[src/rtl/fifo_seq_pkg.sv]
// Shared types and command-word layout for the FIFO read sequencer.
// Pulled in by fifo_read_sequencer and fifo_seq_watchdog.
package fifo_seq_pkg;

  typedef enum logic [2:0] {
    S_IDLE,
    S_RESET,
    S_WAIT,
    S_PULSE,
    S_GAP
  } state_e;

  localparam int CMD_SINGLE    = 0;
  localparam int CMD_BURST     = 1;
  localparam int CMD_LEN_LSB   = 8;
  localparam int CMD_LEN_MSB   = 15;
  localparam int CMD_FIFO_RST  = 16;
  localparam int CMD_CLR_ALARM = 17;

  // A zero length field encodes the maximum burst of 256.
  function automatic logic [8:0] burst_len(input logic [7:0] len);
    return (len == 8'd0) ? 9'd256 : {1'b0, len};
  endfunction

endpackage

[src/rtl/fifo_seq_watchdog.sv]
// WAIT-state timeout counter for the FIFO read sequencer.
// Only built when FIFO_RD_WATCHDOG_EN is defined.
module fifo_seq_watchdog
  import fifo_seq_pkg::*;
#(
  parameter int unsigned TIMEOUT = 255
) (
  input  logic clk,
  input  logic rst,
  input  logic wait_i,
  output logic expired_o
);

  localparam logic [7:0] LAST = 8'(TIMEOUT - 1);

  logic [7:0] cnt_q;
  logic [7:0] cnt_d;

  // Any cycle outside WAIT re-arms the counter for the next entry.
  assign cnt_d = wait_i ? cnt_q + 8'd1 : 8'd0;

  always_ff @(posedge clk or posedge rst) begin
    if (rst) begin
      cnt_q <= 8'd0;
    end else begin
      cnt_q <= cnt_d;
    end
  end

  assign expired_o = wait_i && (cnt_q == LAST);

endmodule

[src/rtl/fifo_read_sequencer.sv]
// Command-driven FIFO read sequencer: single/burst reads and FIFO reset.
// Optional WAIT watchdog enabled by defining FIFO_RD_WATCHDOG_EN.
module fifo_read_sequencer
  import fifo_seq_pkg::*;
#(
  parameter int unsigned GAP_CYCLES = 2,
  parameter int unsigned RST_CYCLES = 4,
  parameter int unsigned TIMEOUT    = 255
) (
  input  logic        clk,
  input  logic        rst,
  input  logic        wr_en,
  input  logic [31:0] wr_data,
  input  logic        fifo_empty,
  input  logic        fifo_full,
  output logic        fifo_rd,
  output logic        fifo_rst,
  output logic        busy,
  output logic        done,
  output logic [15:0] words_read,
  output logic        full_alarm,
  output logic        timeout_alarm,
  output logic        cmd_err
);

  localparam logic [3:0] GAP_LAST = 4'(GAP_CYCLES - 1);
  localparam logic [3:0] RST_LAST = 4'(RST_CYCLES - 1);

  state_e      state_q;
  logic [3:0]  cnt_q;
  logic [8:0]  rem_q;
  logic [15:0] words_q;
  logic        rd_q;
  logic        frst_q;
  logic        done_q;
  logic        full_q, full_d;
  logic        tmo_q, tmo_d;
  logic        err_q, err_d;

  logic        busy_w;
  logic        cmd_rst;
  logic        cmd_clr;
  logic        cmd_rd;
  logic [8:0]  cmd_len;
  logic        wd_expired;
  logic        wd_fire;
  logic        unused_wr_data;

  assign busy_w  = (state_q != S_IDLE);
  assign cmd_rst = wr_en & wr_data[CMD_FIFO_RST];
  assign cmd_clr = wr_en & wr_data[CMD_CLR_ALARM];
  assign cmd_rd  = wr_en & ~wr_data[CMD_FIFO_RST]
                 & (wr_data[CMD_SINGLE] | wr_data[CMD_BURST]);
  assign cmd_len = wr_data[CMD_BURST]
                 ? burst_len(wr_data[CMD_LEN_MSB:CMD_LEN_LSB])
                 : 9'd1;

  assign unused_wr_data = ^{wr_data[31:18], wr_data[7:2]};

`ifdef FIFO_RD_WATCHDOG_EN
  fifo_seq_watchdog #(
    .TIMEOUT(TIMEOUT)
  ) u_wd (
    .clk      (clk),
    .rst      (rst),
    .wait_i   (state_q == S_WAIT),
    .expired_o(wd_expired)
  );
`else
  logic [7:0] unused_timeout;
  assign unused_timeout = 8'(TIMEOUT);
  assign wd_expired     = 1'b0;
`endif

  // A non-empty FIFO takes precedence over an expiring watchdog.
  assign wd_fire = (state_q == S_WAIT) & fifo_empty & wd_expired;

  always_comb begin
    full_d = full_q;
    tmo_d  = tmo_q;
    err_d  = err_q;
    if (cmd_rst || cmd_clr) begin
      full_d = 1'b0;
      tmo_d  = 1'b0;
      err_d  = 1'b0;
    end
    if (fifo_full)               full_d = 1'b1;
    if (wd_fire && !cmd_rst)     tmo_d  = 1'b1;
    if (cmd_rd && busy_w)        err_d  = 1'b1;
  end

  always_ff @(posedge clk or posedge rst) begin
    if (rst) begin
      state_q <= S_IDLE;
      cnt_q   <= 4'd0;
      rem_q   <= 9'd0;
      words_q <= 16'd0;
      rd_q    <= 1'b0;
      frst_q  <= 1'b0;
      done_q  <= 1'b0;
      full_q  <= 1'b0;
      tmo_q   <= 1'b0;
      err_q   <= 1'b0;
    end else begin
      full_q <= full_d;
      tmo_q  <= tmo_d;
      err_q  <= err_d;
      rd_q   <= 1'b0;
      frst_q <= 1'b0;
      done_q <= 1'b0;
      if (cmd_rst) begin
        state_q <= S_RESET;
        cnt_q   <= 4'd0;
        rem_q   <= 9'd0;
        words_q <= 16'd0;
        frst_q  <= 1'b1;
      end else begin
        unique case (state_q)
          S_IDLE: begin
            if (cmd_rd) begin
              rem_q   <= cmd_len;
              state_q <= S_WAIT;
            end
          end
          S_WAIT: begin
            if (!fifo_empty) begin
              rd_q    <= 1'b1;
              state_q <= S_PULSE;
            end else if (wd_fire) begin
              done_q  <= 1'b1;
              state_q <= S_IDLE;
            end
          end
          S_PULSE: begin
            rem_q   <= rem_q - 9'd1;
            cnt_q   <= 4'd0;
            state_q <= S_GAP;
            if (words_q != 16'hFFFF) words_q <= words_q + 16'd1;
          end
          S_GAP: begin
            if (cnt_q == GAP_LAST) begin
              cnt_q <= 4'd0;
              if (rem_q == 9'd0) begin
                done_q  <= 1'b1;
                state_q <= S_IDLE;
              end else begin
                state_q <= S_WAIT;
              end
            end else begin
              cnt_q <= cnt_q + 4'd1;
            end
          end
          S_RESET: begin
            if (cnt_q == RST_LAST) begin
              cnt_q   <= 4'd0;
              state_q <= S_IDLE;
            end else begin
              cnt_q  <= cnt_q + 4'd1;
              frst_q <= 1'b1;
            end
          end
          default: state_q <= S_IDLE;
        endcase
      end
    end
  end

  assign fifo_rd       = rd_q;
  assign fifo_rst      = frst_q;
  assign busy          = busy_w;
  assign done          = done_q;
  assign words_read    = words_q;
  assign full_alarm    = full_q;
  assign timeout_alarm = tmo_q;
  assign cmd_err       = err_q;

endmodule

[config.mk]
export PLATFORM = asap7
export DESIGN_NAME = fifo_read_sequencer
export DESIGN_NICKNAME = d
export VERILOG_FILES = /design/src/rtl/fifo_seq_pkg.sv /design/src/rtl/fifo_seq_watchdog.sv /design/src/rtl/fifo_read_sequencer.sv
export SDC_FILE = /design/constraint.sdc
export NUM_CORES = 1
export LEC_CHECK = 0
export ABC_AREA = 1
export ABC_CLOCK_PERIOD_IN_PS = 430
export BUFFER_PORTS_ARGS = -buffer_cell BUFx2_ASAP7_75t_R
export CAP_MARGIN = 30
export CORE_MARGIN = 3
export CORE_UTILIZATION = 55
export CORNER = BC
export DETAILED_ROUTE_END_ITERATION = 7
export PLACE_DENSITY_LB_ADDON = 0.15
export SETUP_SLACK_MARGIN = 50.0
export SKIP_CTS_REPAIR_TIMING = 1
export SYNTH_ARGS = -nofsm -noshare
export SYNTH_HDL_FRONTEND = slang
export SYNTH_SLANG_ARGS = --single-unit
[constraint.sdc]
# times in ps, capacitances in fF
create_clock -name clk -period 430 [get_ports clk]
set_input_delay 21.5 -clock clk [delete_from_list [all_inputs] [get_ports clk]]
set_output_delay 21.5 -clock clk [all_outputs]
set_load 1 [all_outputs]
[asap7_excerpts/config.mk]
# From asap7/config.mk (excerpt)
# A value set with ?= is a default, which the design's own settings replace.
export DONT_USE_CELLS          = *x1p*_ASAP7* *xp*_ASAP7*
export DONT_USE_CELLS          += SDF* ICG*
export PLACE_DENSITY ?= 0.60
export MIN_ROUTING_LAYER       ?= M2
export MIN_CLK_ROUTING_LAYER   ?= M4
export MAX_ROUTING_LAYER       ?= M7
[asap7_excerpts/tech.lef]
# From asap7/lef/asap7_tech_1x_201209.lef (excerpt)
LAYER M2
  TYPE ROUTING ;
  DIRECTION HORIZONTAL ;
  WIDTH 0.018 ;
  PITCH 0.045 0.036 ;
END M2
LAYER M3
  TYPE ROUTING ;
  DIRECTION VERTICAL ;
  PITCH 0.036 ;
  WIDTH 0.018 ;
END M3
LAYER M4
  TYPE ROUTING ;
  DIRECTION HORIZONTAL ;
  PITCH 0.048 ;
  WIDTH 0.024 ;
END M4
LAYER M5
  TYPE ROUTING ;
  DIRECTION VERTICAL ;
  PITCH 0.048 ;
  WIDTH 0.024 ;
END M5
LAYER M6
  TYPE ROUTING ;
  DIRECTION HORIZONTAL ;
  PITCH 0.064 ;
  WIDTH 0.032 ;
END M6
LAYER M7
  TYPE ROUTING ;
  DIRECTION VERTICAL ;
  PITCH 0.064 ;
  WIDTH 0.032 ;
  TYPE ROUTING ;
  DIRECTION VERTICAL ;
END M7
# From asap7/lef/asap7sc7p5t_28_R_1x_220121a.lef (excerpt)
SITE asap7sc7p5t
  CLASS CORE ;
  SIZE 0.054 BY 0.270 ;
END asap7sc7p5t
[asap7_excerpts/setRC.tcl]
# From asap7/setRC.tcl (excerpt)
# Resistance in kohm and capacitance in fF, per um of wire. Final timing uses extracted values instead.
set_layer_rc -layer M2 -resistance 4.62311E-02 -capacitance 1.84542E-01
set_layer_rc -layer M3 -resistance 3.63251E-02 -capacitance 1.53955E-01
set_layer_rc -layer M4 -resistance 2.03083E-02 -capacitance 1.89434E-01
set_layer_rc -layer M5 -resistance 1.93005E-02 -capacitance 1.71593E-01
set_layer_rc -layer M6 -resistance 1.18619E-02 -capacitance 1.76146E-01
set_layer_rc -layer M7 -resistance 1.25311E-02 -capacitance 1.47030E-01
set_wire_rc -signal -resistance 3.23151E-02 -capacitance 1.73323E-01
set_wire_rc -clock -resistance 5.13971E-02 -capacitance 1.44549E-01
[asap7_excerpts/cells.lib]
/* Excerpt of the cell library that the flow read, with its values unchanged. Cells: for some kinds
   of gate, the type with the most total area after synthesis (run 1). Some cells of the worst setup
   path after layout (run 1) are included. Delay tables are given for some arcs of that path. Of an
   arc's conditions, only those that set its delay on the path are kept. The other tables are
   samples, cut to their first index points. All files have the units and conditions of the first.
   Other cells, attributes and tables are omitted. */
/* asap7/lib/NLDM/asap7sc7p5t_AO_RVT_FF_nldm_211120.lib.gz */
library (asap7sc7p5t_AO_RVT_FF_nldm_211120) {
  delay_model : table_lookup;
  capacitive_load_unit (1,ff);
  leakage_power_unit : "1pW";
  time_unit : "1ps";
  voltage_unit : "1V";
  input_threshold_pct_fall : 50;
  input_threshold_pct_rise : 50;
  nom_temperature : 0;
  nom_voltage : 0.77;
  output_threshold_pct_fall : 50;
  output_threshold_pct_rise : 50;
  slew_lower_threshold_pct_fall : 10;
  slew_lower_threshold_pct_rise : 10;
  slew_upper_threshold_pct_fall : 90;
  slew_upper_threshold_pct_rise : 90;
  operating_conditions (PVT_0P77V_0C) {
    process : 1;
    temperature : 0;
    voltage : 0.77;
  }
  lu_table_template (delay_template_7x7_x1) {
    variable_1 : input_net_transition;
    variable_2 : total_output_net_capacitance;
  }
  cell (AOI21x1_ASAP7_75t_R) {
    area : 0.11664;
    leakage_power () {
      value : 80.7926;
    }
    pin (Y) {
      direction : output;
      function : "(!A1 * !B) + (!A2 * !B)";
      timing () {
        related_pin : "B";
        timing_sense : negative_unate;
        timing_type : combinational;
        when : "(A1 * !A2)";
        cell_fall (delay_template_7x7_x1) {
          index_1 ("5, 10, 20, 40, 80, 160, 320");
          index_2 ("0.36, 0.72, 1.44, 2.88, 5.76, 11.52, 23.04");
          values ( \
            "4.49521, 5.20291, 6.55455, 9.24786, 14.3432, 24.3733, 44.3596", \
            "5.55736, 6.48864, 8.12205, 10.7903, 15.9704, 26.0171, 45.893", \
            "6.92996, 8.177, 10.2935, 13.6661, 19.081, 29.1646, 49.1058", \
            "8.7669, 10.3678, 13.1575, 17.6704, 24.6527, 35.6503, 55.5246", \
            "11.2195, 13.2521, 16.8531, 22.5878, 32.0359, 46.455, 68.7293", \
            "14.1036, 16.7391, 21.3972, 29.1406, 41.4509, 60.7632, 90.0763", \
            "16.8282, 20.3894, 26.6167, 36.9627, 53.321, 79.154, 118.192" \
          );
        }
      }
    }
    pin (A1) {
      direction : input;
      capacitance : 1.23979;
    }
    pin (A2) {
      direction : input;
      capacitance : 1.08977;
    }
    pin (B) {
      direction : input;
      capacitance : 1.24162;
    }
  }
}
/* asap7/lib/NLDM/asap7sc7p5t_OA_RVT_FF_nldm_211120.lib.gz */
library (asap7sc7p5t_OA_RVT_FF_nldm_211120) {
  cell (OAI21x1_ASAP7_75t_R) {
    area : 0.11664;
    leakage_power () {
      value : 91.5746;
    }
    pin (Y) {
      direction : output;
      function : "(!A1 * !A2) + (!B)";
    }
    pin (A1) {
      direction : input;
      capacitance : 1.23921;
    }
    pin (A2) {
      direction : input;
      capacitance : 1.07892;
    }
    pin (B) {
      direction : input;
      capacitance : 1.37889;
    }
  }
}
/* asap7/lib/NLDM/asap7sc7p5t_SIMPLE_RVT_FF_nldm_211120.lib.gz */
library (asap7sc7p5t_SIMPLE_RVT_FF_nldm_250407) {
  cell (NAND2x1_ASAP7_75t_R) {
    area : 0.08748;
    cell_leakage_power : 73.0228;
    leakage_power () {
      value : 73.0228;
    }
    pin (Y) {
      direction : output;
      function : "(!A) + (!B)";
    }
    pin (A) {
      direction : input;
      capacitance : 1.07898;
    }
    pin (B) {
      direction : input;
      capacitance : 1.08055;
    }
  }
  cell (NOR2x1_ASAP7_75t_R) {
    area : 0.08748;
    cell_leakage_power : 45.8729;
    leakage_power () {
      value : 45.8729;
    }
    pin (Y) {
      direction : output;
      function : "(!A * !B)";
    }
    pin (A) {
      direction : input;
      capacitance : 1.08944;
    }
    pin (B) {
      direction : input;
      capacitance : 1.10419;
    }
  }
}
/* asap7/lib/NLDM/asap7sc7p5t_SEQ_RVT_FF_nldm_220123.lib */
library (asap7sc7p5t_SEQ_RVT_FF_nldm_220123) {
  lu_table_template (delay_template_7x7) {
    variable_1 : input_net_transition;
    variable_2 : total_output_net_capacitance;
  }
  power_lut_template (passive_power_template_7x1) {
    variable_1 : input_transition_time;
  }
  cell (DFFASRHQNx1_ASAP7_75t_R) {
    area : 0.37908;
    leakage_power () {
      value : 190.671;
    }
    pin (QN) {
      direction : output;
      function : "IQN";
      timing () {
        related_pin : "CLK";
        timing_sense : non_unate;
        timing_type : rising_edge;
        cell_fall (delay_template_7x7) {
          index_1 ("5, 10, 20, 40, 80, 160, 320");
          index_2 ("0.72, 1.44, 2.88, 5.76, 11.52, 23.04, 46.08");
          values ( \
            "36.5224, 40.4407, 46.7566, 56.3899, 71.9257, 99.6584, 153.253", \
            "38.0546, 41.9779, 48.2945, 57.9249, 73.4601, 101.169, 154.744", \
            "40.8568, 44.7739, 51.0991, 60.73, 76.2625, 103.966, 157.508", \
            "45.0069, 48.9207, 55.2367, 64.8754, 80.4174, 108.155, 161.747", \
            "50.5199, 54.4289, 60.7485, 70.3828, 85.9414, 113.695, 167.257", \
            "57.7569, 61.6462, 67.9493, 77.5765, 93.1119, 120.851, 174.49", \
            "66.8251, 70.6945, 76.9778, 86.5942, 102.135, 129.85, 183.41" \
          );
        }
      }
    }
    pin (CLK) {
      direction : input;
      capacitance : 0.503152;
      internal_power () {
        when : "(!D * !RESETN * !SETN * !QN)";
        rise_power (passive_power_template_7x1) {
          index_1 ("5, 10");
          values ( \
            "0.3345, 0.32966" \
          );
        }
      }
    }
    pin (D) {
      direction : input;
      capacitance : 0.623429;
    }
    pin (RESETN) {
      direction : input;
      capacitance : 0.802909;
    }
    pin (SETN) {
      direction : input;
      capacitance : 1.16446;
    }
    ff (IQN,IQNN) {
      clear : "!SETN";
      clocked_on : "CLK";
      next_state : "!D";
      preset : "!RESETN";
    }
  }
}
== Use of the excerpt's cells after synthesis (run 1) ==
Instances and area
  DFFASRHQNx1: number 37, total area 14.026 um^2
  NAND2x1: number 58, total area 5.074 um^2
  OAI21x1: number 28, total area 3.266 um^2
  NOR2x1: number 36, total area 3.149 um^2
  AOI21x1: number 20, total area 2.333 um^2
  types not in the excerpt (24): number 143, total area 12.510 um^2
  total: number 322, total area 40.357 um^2

== Cell delays on the worst setup path of the routed design (run 1) ==
Loads are pin plus wire capacitance. Wire resistance can move a delay away from a plain table lookup.
Launch
  path kind: register to register
  clock arrival at the launching flip-flop: 38.3 ps
Arcs
  DFFASRHQNx1: pins CLK to QN, transitions rise to fall, input wire delay 0.0 ps, slew at the input 25.8 ps, load 2.78 fF, cell delay 51.7 ps, arrival at the output 90.0 ps
  INVx1: pins A to Y, transitions fall to rise, input wire delay 0.3 ps, slew at the input 26.7 ps, load 3.02 fF, cell delay 18.2 ps, arrival at the output 108.5 ps
  NOR2x2: pins B to Y, transitions rise to fall, input wire delay 0.2 ps, slew at the input 24.1 ps, load 3.49 fF, cell delay 13.0 ps, arrival at the output 121.7 ps
  NAND2x1: pins B to Y, transitions fall to rise, input wire delay 0.2 ps, slew at the input 20.5 ps, load 12.69 fF, cell delay 40.3 ps, arrival at the output 162.2 ps
  INVx2: pins A to Y, transitions rise to fall, input wire delay 6.3 ps, slew at the input 88.4 ps, load 7.89 fF, cell delay 28.5 ps, arrival at the output 197.1 ps
  NAND2x1: pins B to Y, transitions fall to rise, input wire delay 0.3 ps, slew at the input 39.6 ps, load 7.20 fF, cell delay 35.2 ps, arrival at the output 232.6 ps
  AOI21x1: pins B to Y, transitions rise to fall, input wire delay 0.6 ps, slew at the input 59.4 ps, load 13.53 fF, cell delay 43.3 ps, arrival at the output 276.6 ps
  NAND2x1: pins B to Y, transitions fall to rise, input wire delay 3.4 ps, slew at the input 70.0 ps, load 1.45 fF, cell delay 21.6 ps, arrival at the output 301.6 ps
  OAI21x1: pins B to Y, transitions rise to fall, input wire delay 0.1 ps, slew at the input 24.3 ps, load 0.68 fF, cell delay 10.1 ps, arrival at the output 311.7 ps
At the end point
  data arrival time: 311.8 ps
  required time: 464.8 ps
  path slack: 153.0 ps

==> metrics.yaml, run 1 <==
outcome: "finished clean"
setup_viol: 0
period_minus_slack_ps: 277
period_share_pct: 64.4
syn_avg_cell_area_um2: 0.125
rows: 30
clkSinkCount: 37
root_buffer: "BUFx2"
grt_pass1_vias: 2628
ys_ff_latch: 37
powerDensity_nw_per_um2: 13600
drv_slew: 0
startpoint_type: "flop"
grtUsageTotal_pct: 4.50
ys.warnings.count: 1
ios: 60
nNetsFinal: 441
antennaDiodeCount: 0
placed_area_um2: 46.1
viasPerCell: 6.04
skew_ps: 4.25
critPathMaxFanout: 11
cts_tree: "built"
drt_iter0_drc: 53
clkTransAtPathRegs_ps: 26
grt_max_degree: 22
port_buffers: 38
routed_wl_um: 780
syn_to_final_growth_pct: 17.8
gp_congestion: 0.512
worst-setup-path-type: "flop to flop"
synth_area_leaders: "DFFASRHQNx1, NAND2x1, OAI21x1"
die_h_um: 14.6
leakage_nw: 23.9
cp_slowest_cell: "DFFASRHQNx1"
stdcell_area_um2: 47.5
cp.required_ps: 465
crit_chain: "INVx1 > NOR2x2 > NAND2x1 > INVx2 > NAND2x1 > AOI21x1 > NAND2x1 > OAI21x1"
maxCapViolCount: 0
grt_pass1_wl_um: 1250
arrival_ps: 312
finalHoldViolations: 0
grt_overflow_total: 0
htreeDepth: 2
clk_path_buf_depth: 2
cp_slowest_stage_delay_ps: 52
tns_ps: 0
tightest_slew_ps: 162
synth.top_cell.area_share_pct: 34.8
ir_drop_mv: 3.47
yosysMostFrequentCell: "NAND2x1"
dpl.hpwl_um: 632
drc: 0
fmax_mhz: 3610
wl_per_cell_um: 1.68
ys_types: 29
syn_area_um2: 40.4
antenna_left: 0
synthArstFlopShare_pct: 100
crit_path_end_kind: "flop"
synth_cells: 322
critPathMostFrequentCell: "NAND2x1"
ys_seq_area_share_pct: 34.8
die_area_um2: 212
rsz0062_at_grt: "false"
drive_gt1_share_pct: 23.0
relSlewSlack_pct: 49.3
yosysTopAreaCell: "DFFASRHQNx1"
synth_flop_cell: "DFFASRHQNx1"
r2r_start: "state_q[2]"
startpoint: "state_q[2]"
vias: 2807
insertion_delay_ps: 39
start_util_pct: 58.4
worstHoldPathType: "input port to flop"
numCtsBuffers: 5
die_w_um: 14.6
hold_start: "fifo_full"
synth_common_cells: "NAND2x1, INVx1, DFFASRHQNx1"
core_area_um2: 69.1
drt-pass1-iter-count: 4
-- stage by stage --
stage / cells / hold slack (ps) / util (%) / worst slack (ps) / power, W
floorplan: 358 / 22.8 / - / 227 / 0.000511
global placement: 448 / 35.2 / 66.0 / 165 / 0.000544
detailed placement: 450 / 30.7 / 66.7 / 163 / 0.000552
CTS: 458 / -18.3 / 68.1 / 159 / 0.000646
global route: 465 / 1.95 / 68.8 / 145 / 0.000673
finish: 465 / 3.54 / 68.8 / 153 / 0.000645
-- metal layers --
layer	part of all wire (%)	vias to the layer above	wire length [µm]	track usage (%)
M1	-	1136	-	-
M2	36	1512	283	9.26
M3	50	134	393	9.36
M4	8.8	25	69	1.79
M5	4.2	0	33	1.34
M6	0	0	0	0
M7	0	-	0	0
-- power breakdown --
part / leakage [nW] / total, W / internal (W) / switching [W]
clock network: 0.750 / 0.0000958 / 0.0000522 / 0.0000436
registers: 3.93 / 0.000192 / 0.000149 / 0.0000431
logic: 19.2 / 0.000357 / 0.000142 / 0.000215
total: 23.9 / 0.000645 / 0.000344 / 0.000302
-- worst paths after layout --
check | slack (ps) | to | cells after the start
hold reg to reg | 42 | cnt_q[1] | 1
setup reg to reg | 153 | words_read[1] | 8
max in group asynchronous | 364 | words_read[1] | 6
setup / recovery | 153 | words_read[1] | 8
min in group asynchronous | 6 | full_alarm | 4
hold / removal | 4 | full_alarm | 3
-- placed cells by master (no fill, tap or decap), drive strengths merged, types with 5 or more instances in the layout --
master	n
NAND2	66
DFFASRHQN	37
XOR2	5
AND2	12
NAND3	5
AND3	13
OR3	6
OAI21	28
AOI21	20
TIEHI	37
NOR2	39
BUF	55
AO21	11
INV	53
-- critical path, delay by kind of cell (launching register included) --
family	cells	cell delay, ps
AOI/OAI and AO/OA	2	53
DFF	1	52
and+or+nand+nor	4	110
buffers and inverters	2	47
-- sequential cells by signal, indices dropped and copies added (netlist names) --
register	cells
cmd_err	1
cnt_q	4
done	1
fifo_rd	1
fifo_rst	1
full_alarm	1
rem_q	9
state_q	3
words_read	16
-- area by class of cell --
| type | instances | area, µm² |
|---|---|---|
| multi-input combinational | 222 | 23.0 |
| fill | 387 | 21.6 |
| sequential | 37 | 14.0 |
| timing repair buffer | 47 | 3.75 |
| inverter | 53 | 2.38 |
| tap | 60 | 1.75 |
| tie | 38 | 1.66 |
| clock buffer | 8 | 0.948 |
-- kinds of logic after synthesis --
kind of cell           Yosys count  synth area share (%)
buffers and inverters           61                  7.95
flip-flops                      37                  34.8
other                            2                 0.217
AND/OR/NAND/NOR                147                  35.2
XOR/XNOR                         7                  2.78
AO/OA/AOI/OAI                   68                  19.1
No activity file was read; power rests on OpenSTA's default activity.
==> run 2: changes to the inputs <==
Settings changed: ABC_CLOCK_PERIOD_IN_PS 430 to 249, CORE_UTILIZATION 55 to 51.
Clock period 430 ps to 249 ps, I/O delays scaled along.
==> metrics.yaml, run 2 (synthesis results as in run 1) <==
outcome: "finished clean"
die_area_um2: 222  # +4.6%
worst-path-buf-inv: 1  # -1
path_depth: 7  # -1
r2r_end: "words_read[5]"
drc: 0  # unchanged
hold_start: "fifo_empty"
clkSinkCount: 37  # unchanged
clkTransAtPathRegs_ps: 29  # +4 ps
viasPerCell: 5.78  # -4.2%
cp.required_ps: 275  # -189 ps
cts_tree: "built"
drv_slew: 0  # unchanged
root_buffer: "BUFx2"
port_buffers: 38  # unchanged
rsz0062_at_grt: "false"
critPathMaxFanout: 16  # +5
gp_congestion: 0.561  # +9.6%
startpoint: "words_read[4]"
grt_pass1_wl_um: 1270  # +1.6%
grt_max_degree: 38  # +73%
pre_cts_ws_ps: 26.9  # -136 ps
fillerInstances: 489  # +26%
relSlewSlack_pct: 72.1  # +23 points
fmax_mhz: 5210  # +44%
maxCapViolCount: 0  # unchanged
drt-pass1-iter-count: 3  # -1
period_share_pct: 77.1  # +13 points
rows: 32  # +6.7%
arrival_ps: 218  # -93 ps
htreeDepth: 2  # unchanged
ir_drop_mv: 6.66  # +92%
setup_viol: 0  # unchanged
leakage_nw: 27.0  # +13%
instances_no_fill: 503  # +8.2%
final_common_cell: "BUFx2"
skew_ps: 4.90  # +0.648 ps
drt_iter0_drc: 34  # -36%
routed_wl_um: 801  # +2.7%
syn_to_final_growth_pct: 25.4
start_util_pct: 52.7  # -5.7 points
clk_path_buf_depth: 2  # unchanged
grt_pass1_vias: 2703  # +2.9%
largest_register_ffs: 16  # unchanged
critPathMostFrequentCell: "OAI21x1"
cp-endpoint: "words_read[5]"
worstHoldPathType: "input port to flop"
tightest_slew_ps: 89.3  # -72.9 ps
cp_slowest_stage_delay_ps: 56  # +4 ps
final_cell_mix: "BUFx2, NAND2x1, INVx1"
worst-setup-path-type: "flop to flop"
finalHoldViolations: 0  # unchanged
drive_gt1_share_pct: 30.3  # +7.3 points
die_w_um: 14.9  # +2.3%
antennaDiodeCount: 0  # unchanged
core_area_um2: 76.5  # +11%
regToRegSetupSlack_ps: 57  # -96 ps
antenna_left: 0  # unchanged
grtUsageTotal_pct: 4.26  # -0.25 points
nNetsFinal: 475  # +7.7%
dpl.hpwl_um: 619  # -2.0%
total_power_w: 0.00118  # +83%
vias: 2908  # +3.6%
die_h_um: 14.9  # +2.3%
period_minus_slack_ps: 192  # -84.9 ps
tns_ps: 0  # unchanged
ios: 60  # unchanged
final.setup.worst_slack_ps: 57.0  # -96.1 ps
rr_worst_depth: 7  # -1
r2r_start: "words_read[4]"
crit_chain: "NOR2x1 > NAND2x1 > NOR2x2 > NAND2x2 > OAI21x1 > BUFx6f > OAI21x1"
grt_overflow_total: 0  # unchanged
insertion_delay_ps: 41  # about the same
crit_path_end_kind: "flop"
cp_slowest_cell: "DFFASRHQNx1"
powerDensity_nw_per_um2: 23400  # +72%
holdWs_ps: 1.80  # -1.74 ps
wl_per_cell_um: 1.59  # -5.1%
cp_top_family: "simple AND/OR/NAND/NOR gates"
numCtsBuffers: 5  # unchanged
dp_cells: 458  # +1.8%
startpoint_type: "flop"
-- run 2: cell types whose count changed in the layout (fill, tap and decap cells not counted), sizes merged --
cell,before,now
INV,53,54
BUF,55,88
-- run 2: layout make-up --
class / instances / area [µm²] / area share (%)
inverter: 53 / 2.39 / 4.72
sequential: 37 / 14.0 / 27.7
tap: 64 / 1.87 / 3.69
clock inverter: 1 / 0.0875 / 0.173
timing repair buffer: 81 / 6.34 / 12.5
multi-input combinational: 222 / 23.4 / 46.2
tie: 38 / 1.66 / 3.28
clock buffer: 7 / 0.831 / 1.64
-- run 2: power by group --
| part | leakage [nW] | switching, W | internal (W) |
|---|---|---|---|
| Clock | 0.739 | 0.0000831 | 0.0000842 |
| Sequential | 3.93 | 0.0000693 | 0.000258 |
| Combinational | 22.3 | 0.000393 | 0.000295 |
| Total | 27.0 | 0.000546 | 0.000637 |
-- run 2: worst min-delay path by stage --
stage / end / slack, ps / cells after the start
after global placement: full_alarm / 26 / 2
after detailed placement: full_alarm / 26 / 2
after floorplan: full_alarm / 14 / 1
after global routing: state_q[1] / 0.4 / 4
after CTS: full_alarm / -21 / 2
final: state_q[1] / 2 / 4
-- run 2: worst min-delay path, stage by stage --
cell     delay (ps)
BUFx2            10
BUFx2            15
NAND3x1          12
OAI21x1           6
-- run 2: through the flow --
stage	util [%]	cell area, µm²
after global routing	66.1	50.6
final	66.1	50.6
after floorplan	-	41.9
after CTS	61.7	47.2
after global placement	60.5	46.3
after detailed placement	60.5	46.3
-- run 2: metal layers --
layer  global-route usage [%]  wire, µm  vias up
M1                          -         -     1203
M5                       1.22        20        0
M4                       1.68        56       23
M6                          0         0        0
M2                       9.33       321     1593
M7                          0         0        -
M3                       8.38       402       89
==> run 3: changes to the inputs <==
Settings changed: ABC_CLOCK_PERIOD_IN_PS 249 to 172.
Clock period 249 ps to 172 ps, I/O delays scaled along.
==> metrics.yaml, run 3 (synthesis results as in run 1) <==
relSlewSlack_pct: 70.4  # -1.7 points
crit_path_end_kind: "flop"
topRoutingLayerUsed: "M5"
insertion_delay_ps: 40  # about the same
root_buffer: "BUFx2"
total_power_w: 0.00206  # +75%
wl_m3_um: 488  # +21%
htreeDepth: 2  # unchanged
vias: 3219  # +11%
fmax_mhz: 5520  # +6.0%
grt_pass1_wl_um: 1350  # +6.8%
period_minus_slack_ps: 181  # -10.8 ps
final_common_cell: "BUFx3"
drt_iter0_drc: 47  # +38%
ir_drop_mv: 10.4  # +56%
path_depth: 8  # +1
cts_tree: "built"
numCtsBuffers: 5  # unchanged
clkSinkCount: 37  # unchanged
routed_wl_um: 926  # +16%
largest_register_ffs: 16  # unchanged
final_cell_mix: "BUFx3, BUFx2, NAND2x1"
leakage_nw: 37.4  # +39%
skew_ps: 3.55  # -1.34 ps
start_util_pct: 52.7  # unchanged
rr_worst_depth: 8  # +1
final.setup.worst_slack_ps: -9.21  # -66.2 ps
fin_util_pct: 76.5  # +10 points
startpoint_type: "flop"
drc: 0  # unchanged
antennaDiodeCount: 0  # unchanged
antenna_left: 0  # unchanged
port_buffers: 38  # unchanged
cp_slowest_cell: "DFFASRHQNx1"
r2r_start: "state_q[0]"
core_area_um2: 76.5  # unchanged
final-seq-area_um2: 14.0  # unchanged
crit_chain: "BUFx3 > NOR2x2 > NAND2x2 > NAND2x2 > AOI21x1 > BUFx6f > AND2x4 > AOI21x1"
drive_gt1_share_pct: 46.3  # +16 points
tightest_slew_ps: 94.9  # +5.54 ps
die_w_um: 14.9  # unchanged
die_area_um2: 222  # unchanged
powerDensity_nw_per_um2: 35300  # +51%
grtUsageTotal_pct: 4.58  # +0.32 points
setup_viol: 23  # +23
wl_m4_um: 73  # +30%
grt_max_degree: 38  # unchanged
syn_to_final_growth_pct: 45.1
dpl.hpwl_um: 696  # +12%
worstHoldPathType: "input port to asynchronous set/reset pin"
cp_slowest_stage_delay_ps: 44  # -11 ps
drv_slew: 0  # unchanged
violations: "setup timing"
worst-setup-path-type: "flop to flop"
r2r_end: "rem_q[6]"
grt_overflow_total: 0  # unchanged
holdWs_ps: 1.04  # -0.759 ps
gp_congestion: 0.556  # -0.86%
cp_top_family: "simple AND/OR/NAND/NOR gates"
finalHoldViolations: 0  # unchanged
clkTransAtPathRegs_ps: 30  # about the same
wl_per_cell_um: 1.64  # +3.3%
clk_path_buf_depth: 2  # unchanged
rows: 32  # unchanged
rsz0062_at_grt: "true"
multi_input_area_um2: 24.8  # +5.9%
grt_pass1_vias: 2913  # +7.8%
nNetsFinal: 535  # +13%
period_share_pct: 105  # +28 points
arrival_ps: 208  # -10 ps
die_h_um: 14.9  # unchanged
maxCapViolCount: 0  # unchanged
outcome: "finished, violations left"
regToRegSetupSlack_ps: -9  # -66 ps
wl_m2_um: 318  # -0.93%
drt-pass1-iter-count: 4  # +1
critPathMaxFanout: 5  # -11
viasPerCell: 5.72  # -1.1%
ios: 60  # unchanged
fillerInstances: 379  # -22%
worst-path-buf-inv: 2  # +1
cp.required_ps: 199  # -76 ps
run 3: cell types whose count changed in the layout (fill, tap and decap cells not counted), moves of 6 or more:
cell	before	now
BUFx6f	2	18
INVx2	5	18
NAND2x2	12	22
NAND2x1	54	44
INVx3	0	6
INVx1	48	28
BUFx2	64	53
BUFx3	20	75
run 3: routing by layer:
metal / GRT usage (%) / vias to the layer above
M2: 9.05 / 1721
M7: 0 / -
M5: 1.70 / 0
M6: 0 / 0
M1: - / 1322
M3: 9.76 / 139
M4: 1.57 / 37
run 3: report_power, final:
group	switching [W]	internal, W
registers	0.0000802	0.000373
logic	0.000727	0.000691
clock network	0.000121	0.0000727
total	0.000928	0.00114
run 3: tightest hold or removal path, cell delays in order:
cell,delay (ps)
BUFx2,10
BUFx2,12
INVx1,5
BUFx3,34
run 3: layout make-up:
class / count / area share, %
tap: 64 / 3.19
clock buffer: 6 / 0.922
multi-input combinational: 222 / 42.3
clock inverter: 2 / 0.274
timing repair buffer: 141 / 21.7
inverter: 53 / 4.81
sequential: 37 / 24.0
tie: 38 / 2.84
run 3: how the worst max path moves through the flow:
stage                              from              to  slack (ps)
after global placement       state_q[0]   words_read[0]          -2
after global routing         state_q[0]        rem_q[6]         -14
after floorplan           words_read[0]   words_read[3]         -29
after detailed placement     state_q[0]  words_read[10]          -5
final                        state_q[0]        rem_q[6]          -9
after CTS                    state_q[0]   words_read[9]         -10
run 3: per-stage QoR:
| stage | setup slack, ps | instance area [µm²] | cells | TNS (ps) |
|---|---|---|---|---|
| after floorplan | -29.3 | 43.4 | 358 | -501 |
| after global placement | -1.52 | 51.9 | 503 | -10.3 |
| after detailed placement | -4.53 | 51.9 | 503 | -36.7 |
| after CTS | -10.5 | 52.6 | 511 | -163 |
| after global routing | -14.0 | 58.5 | 563 | -225 |
| final | -9.21 | 58.5 | 563 | -96.7 |
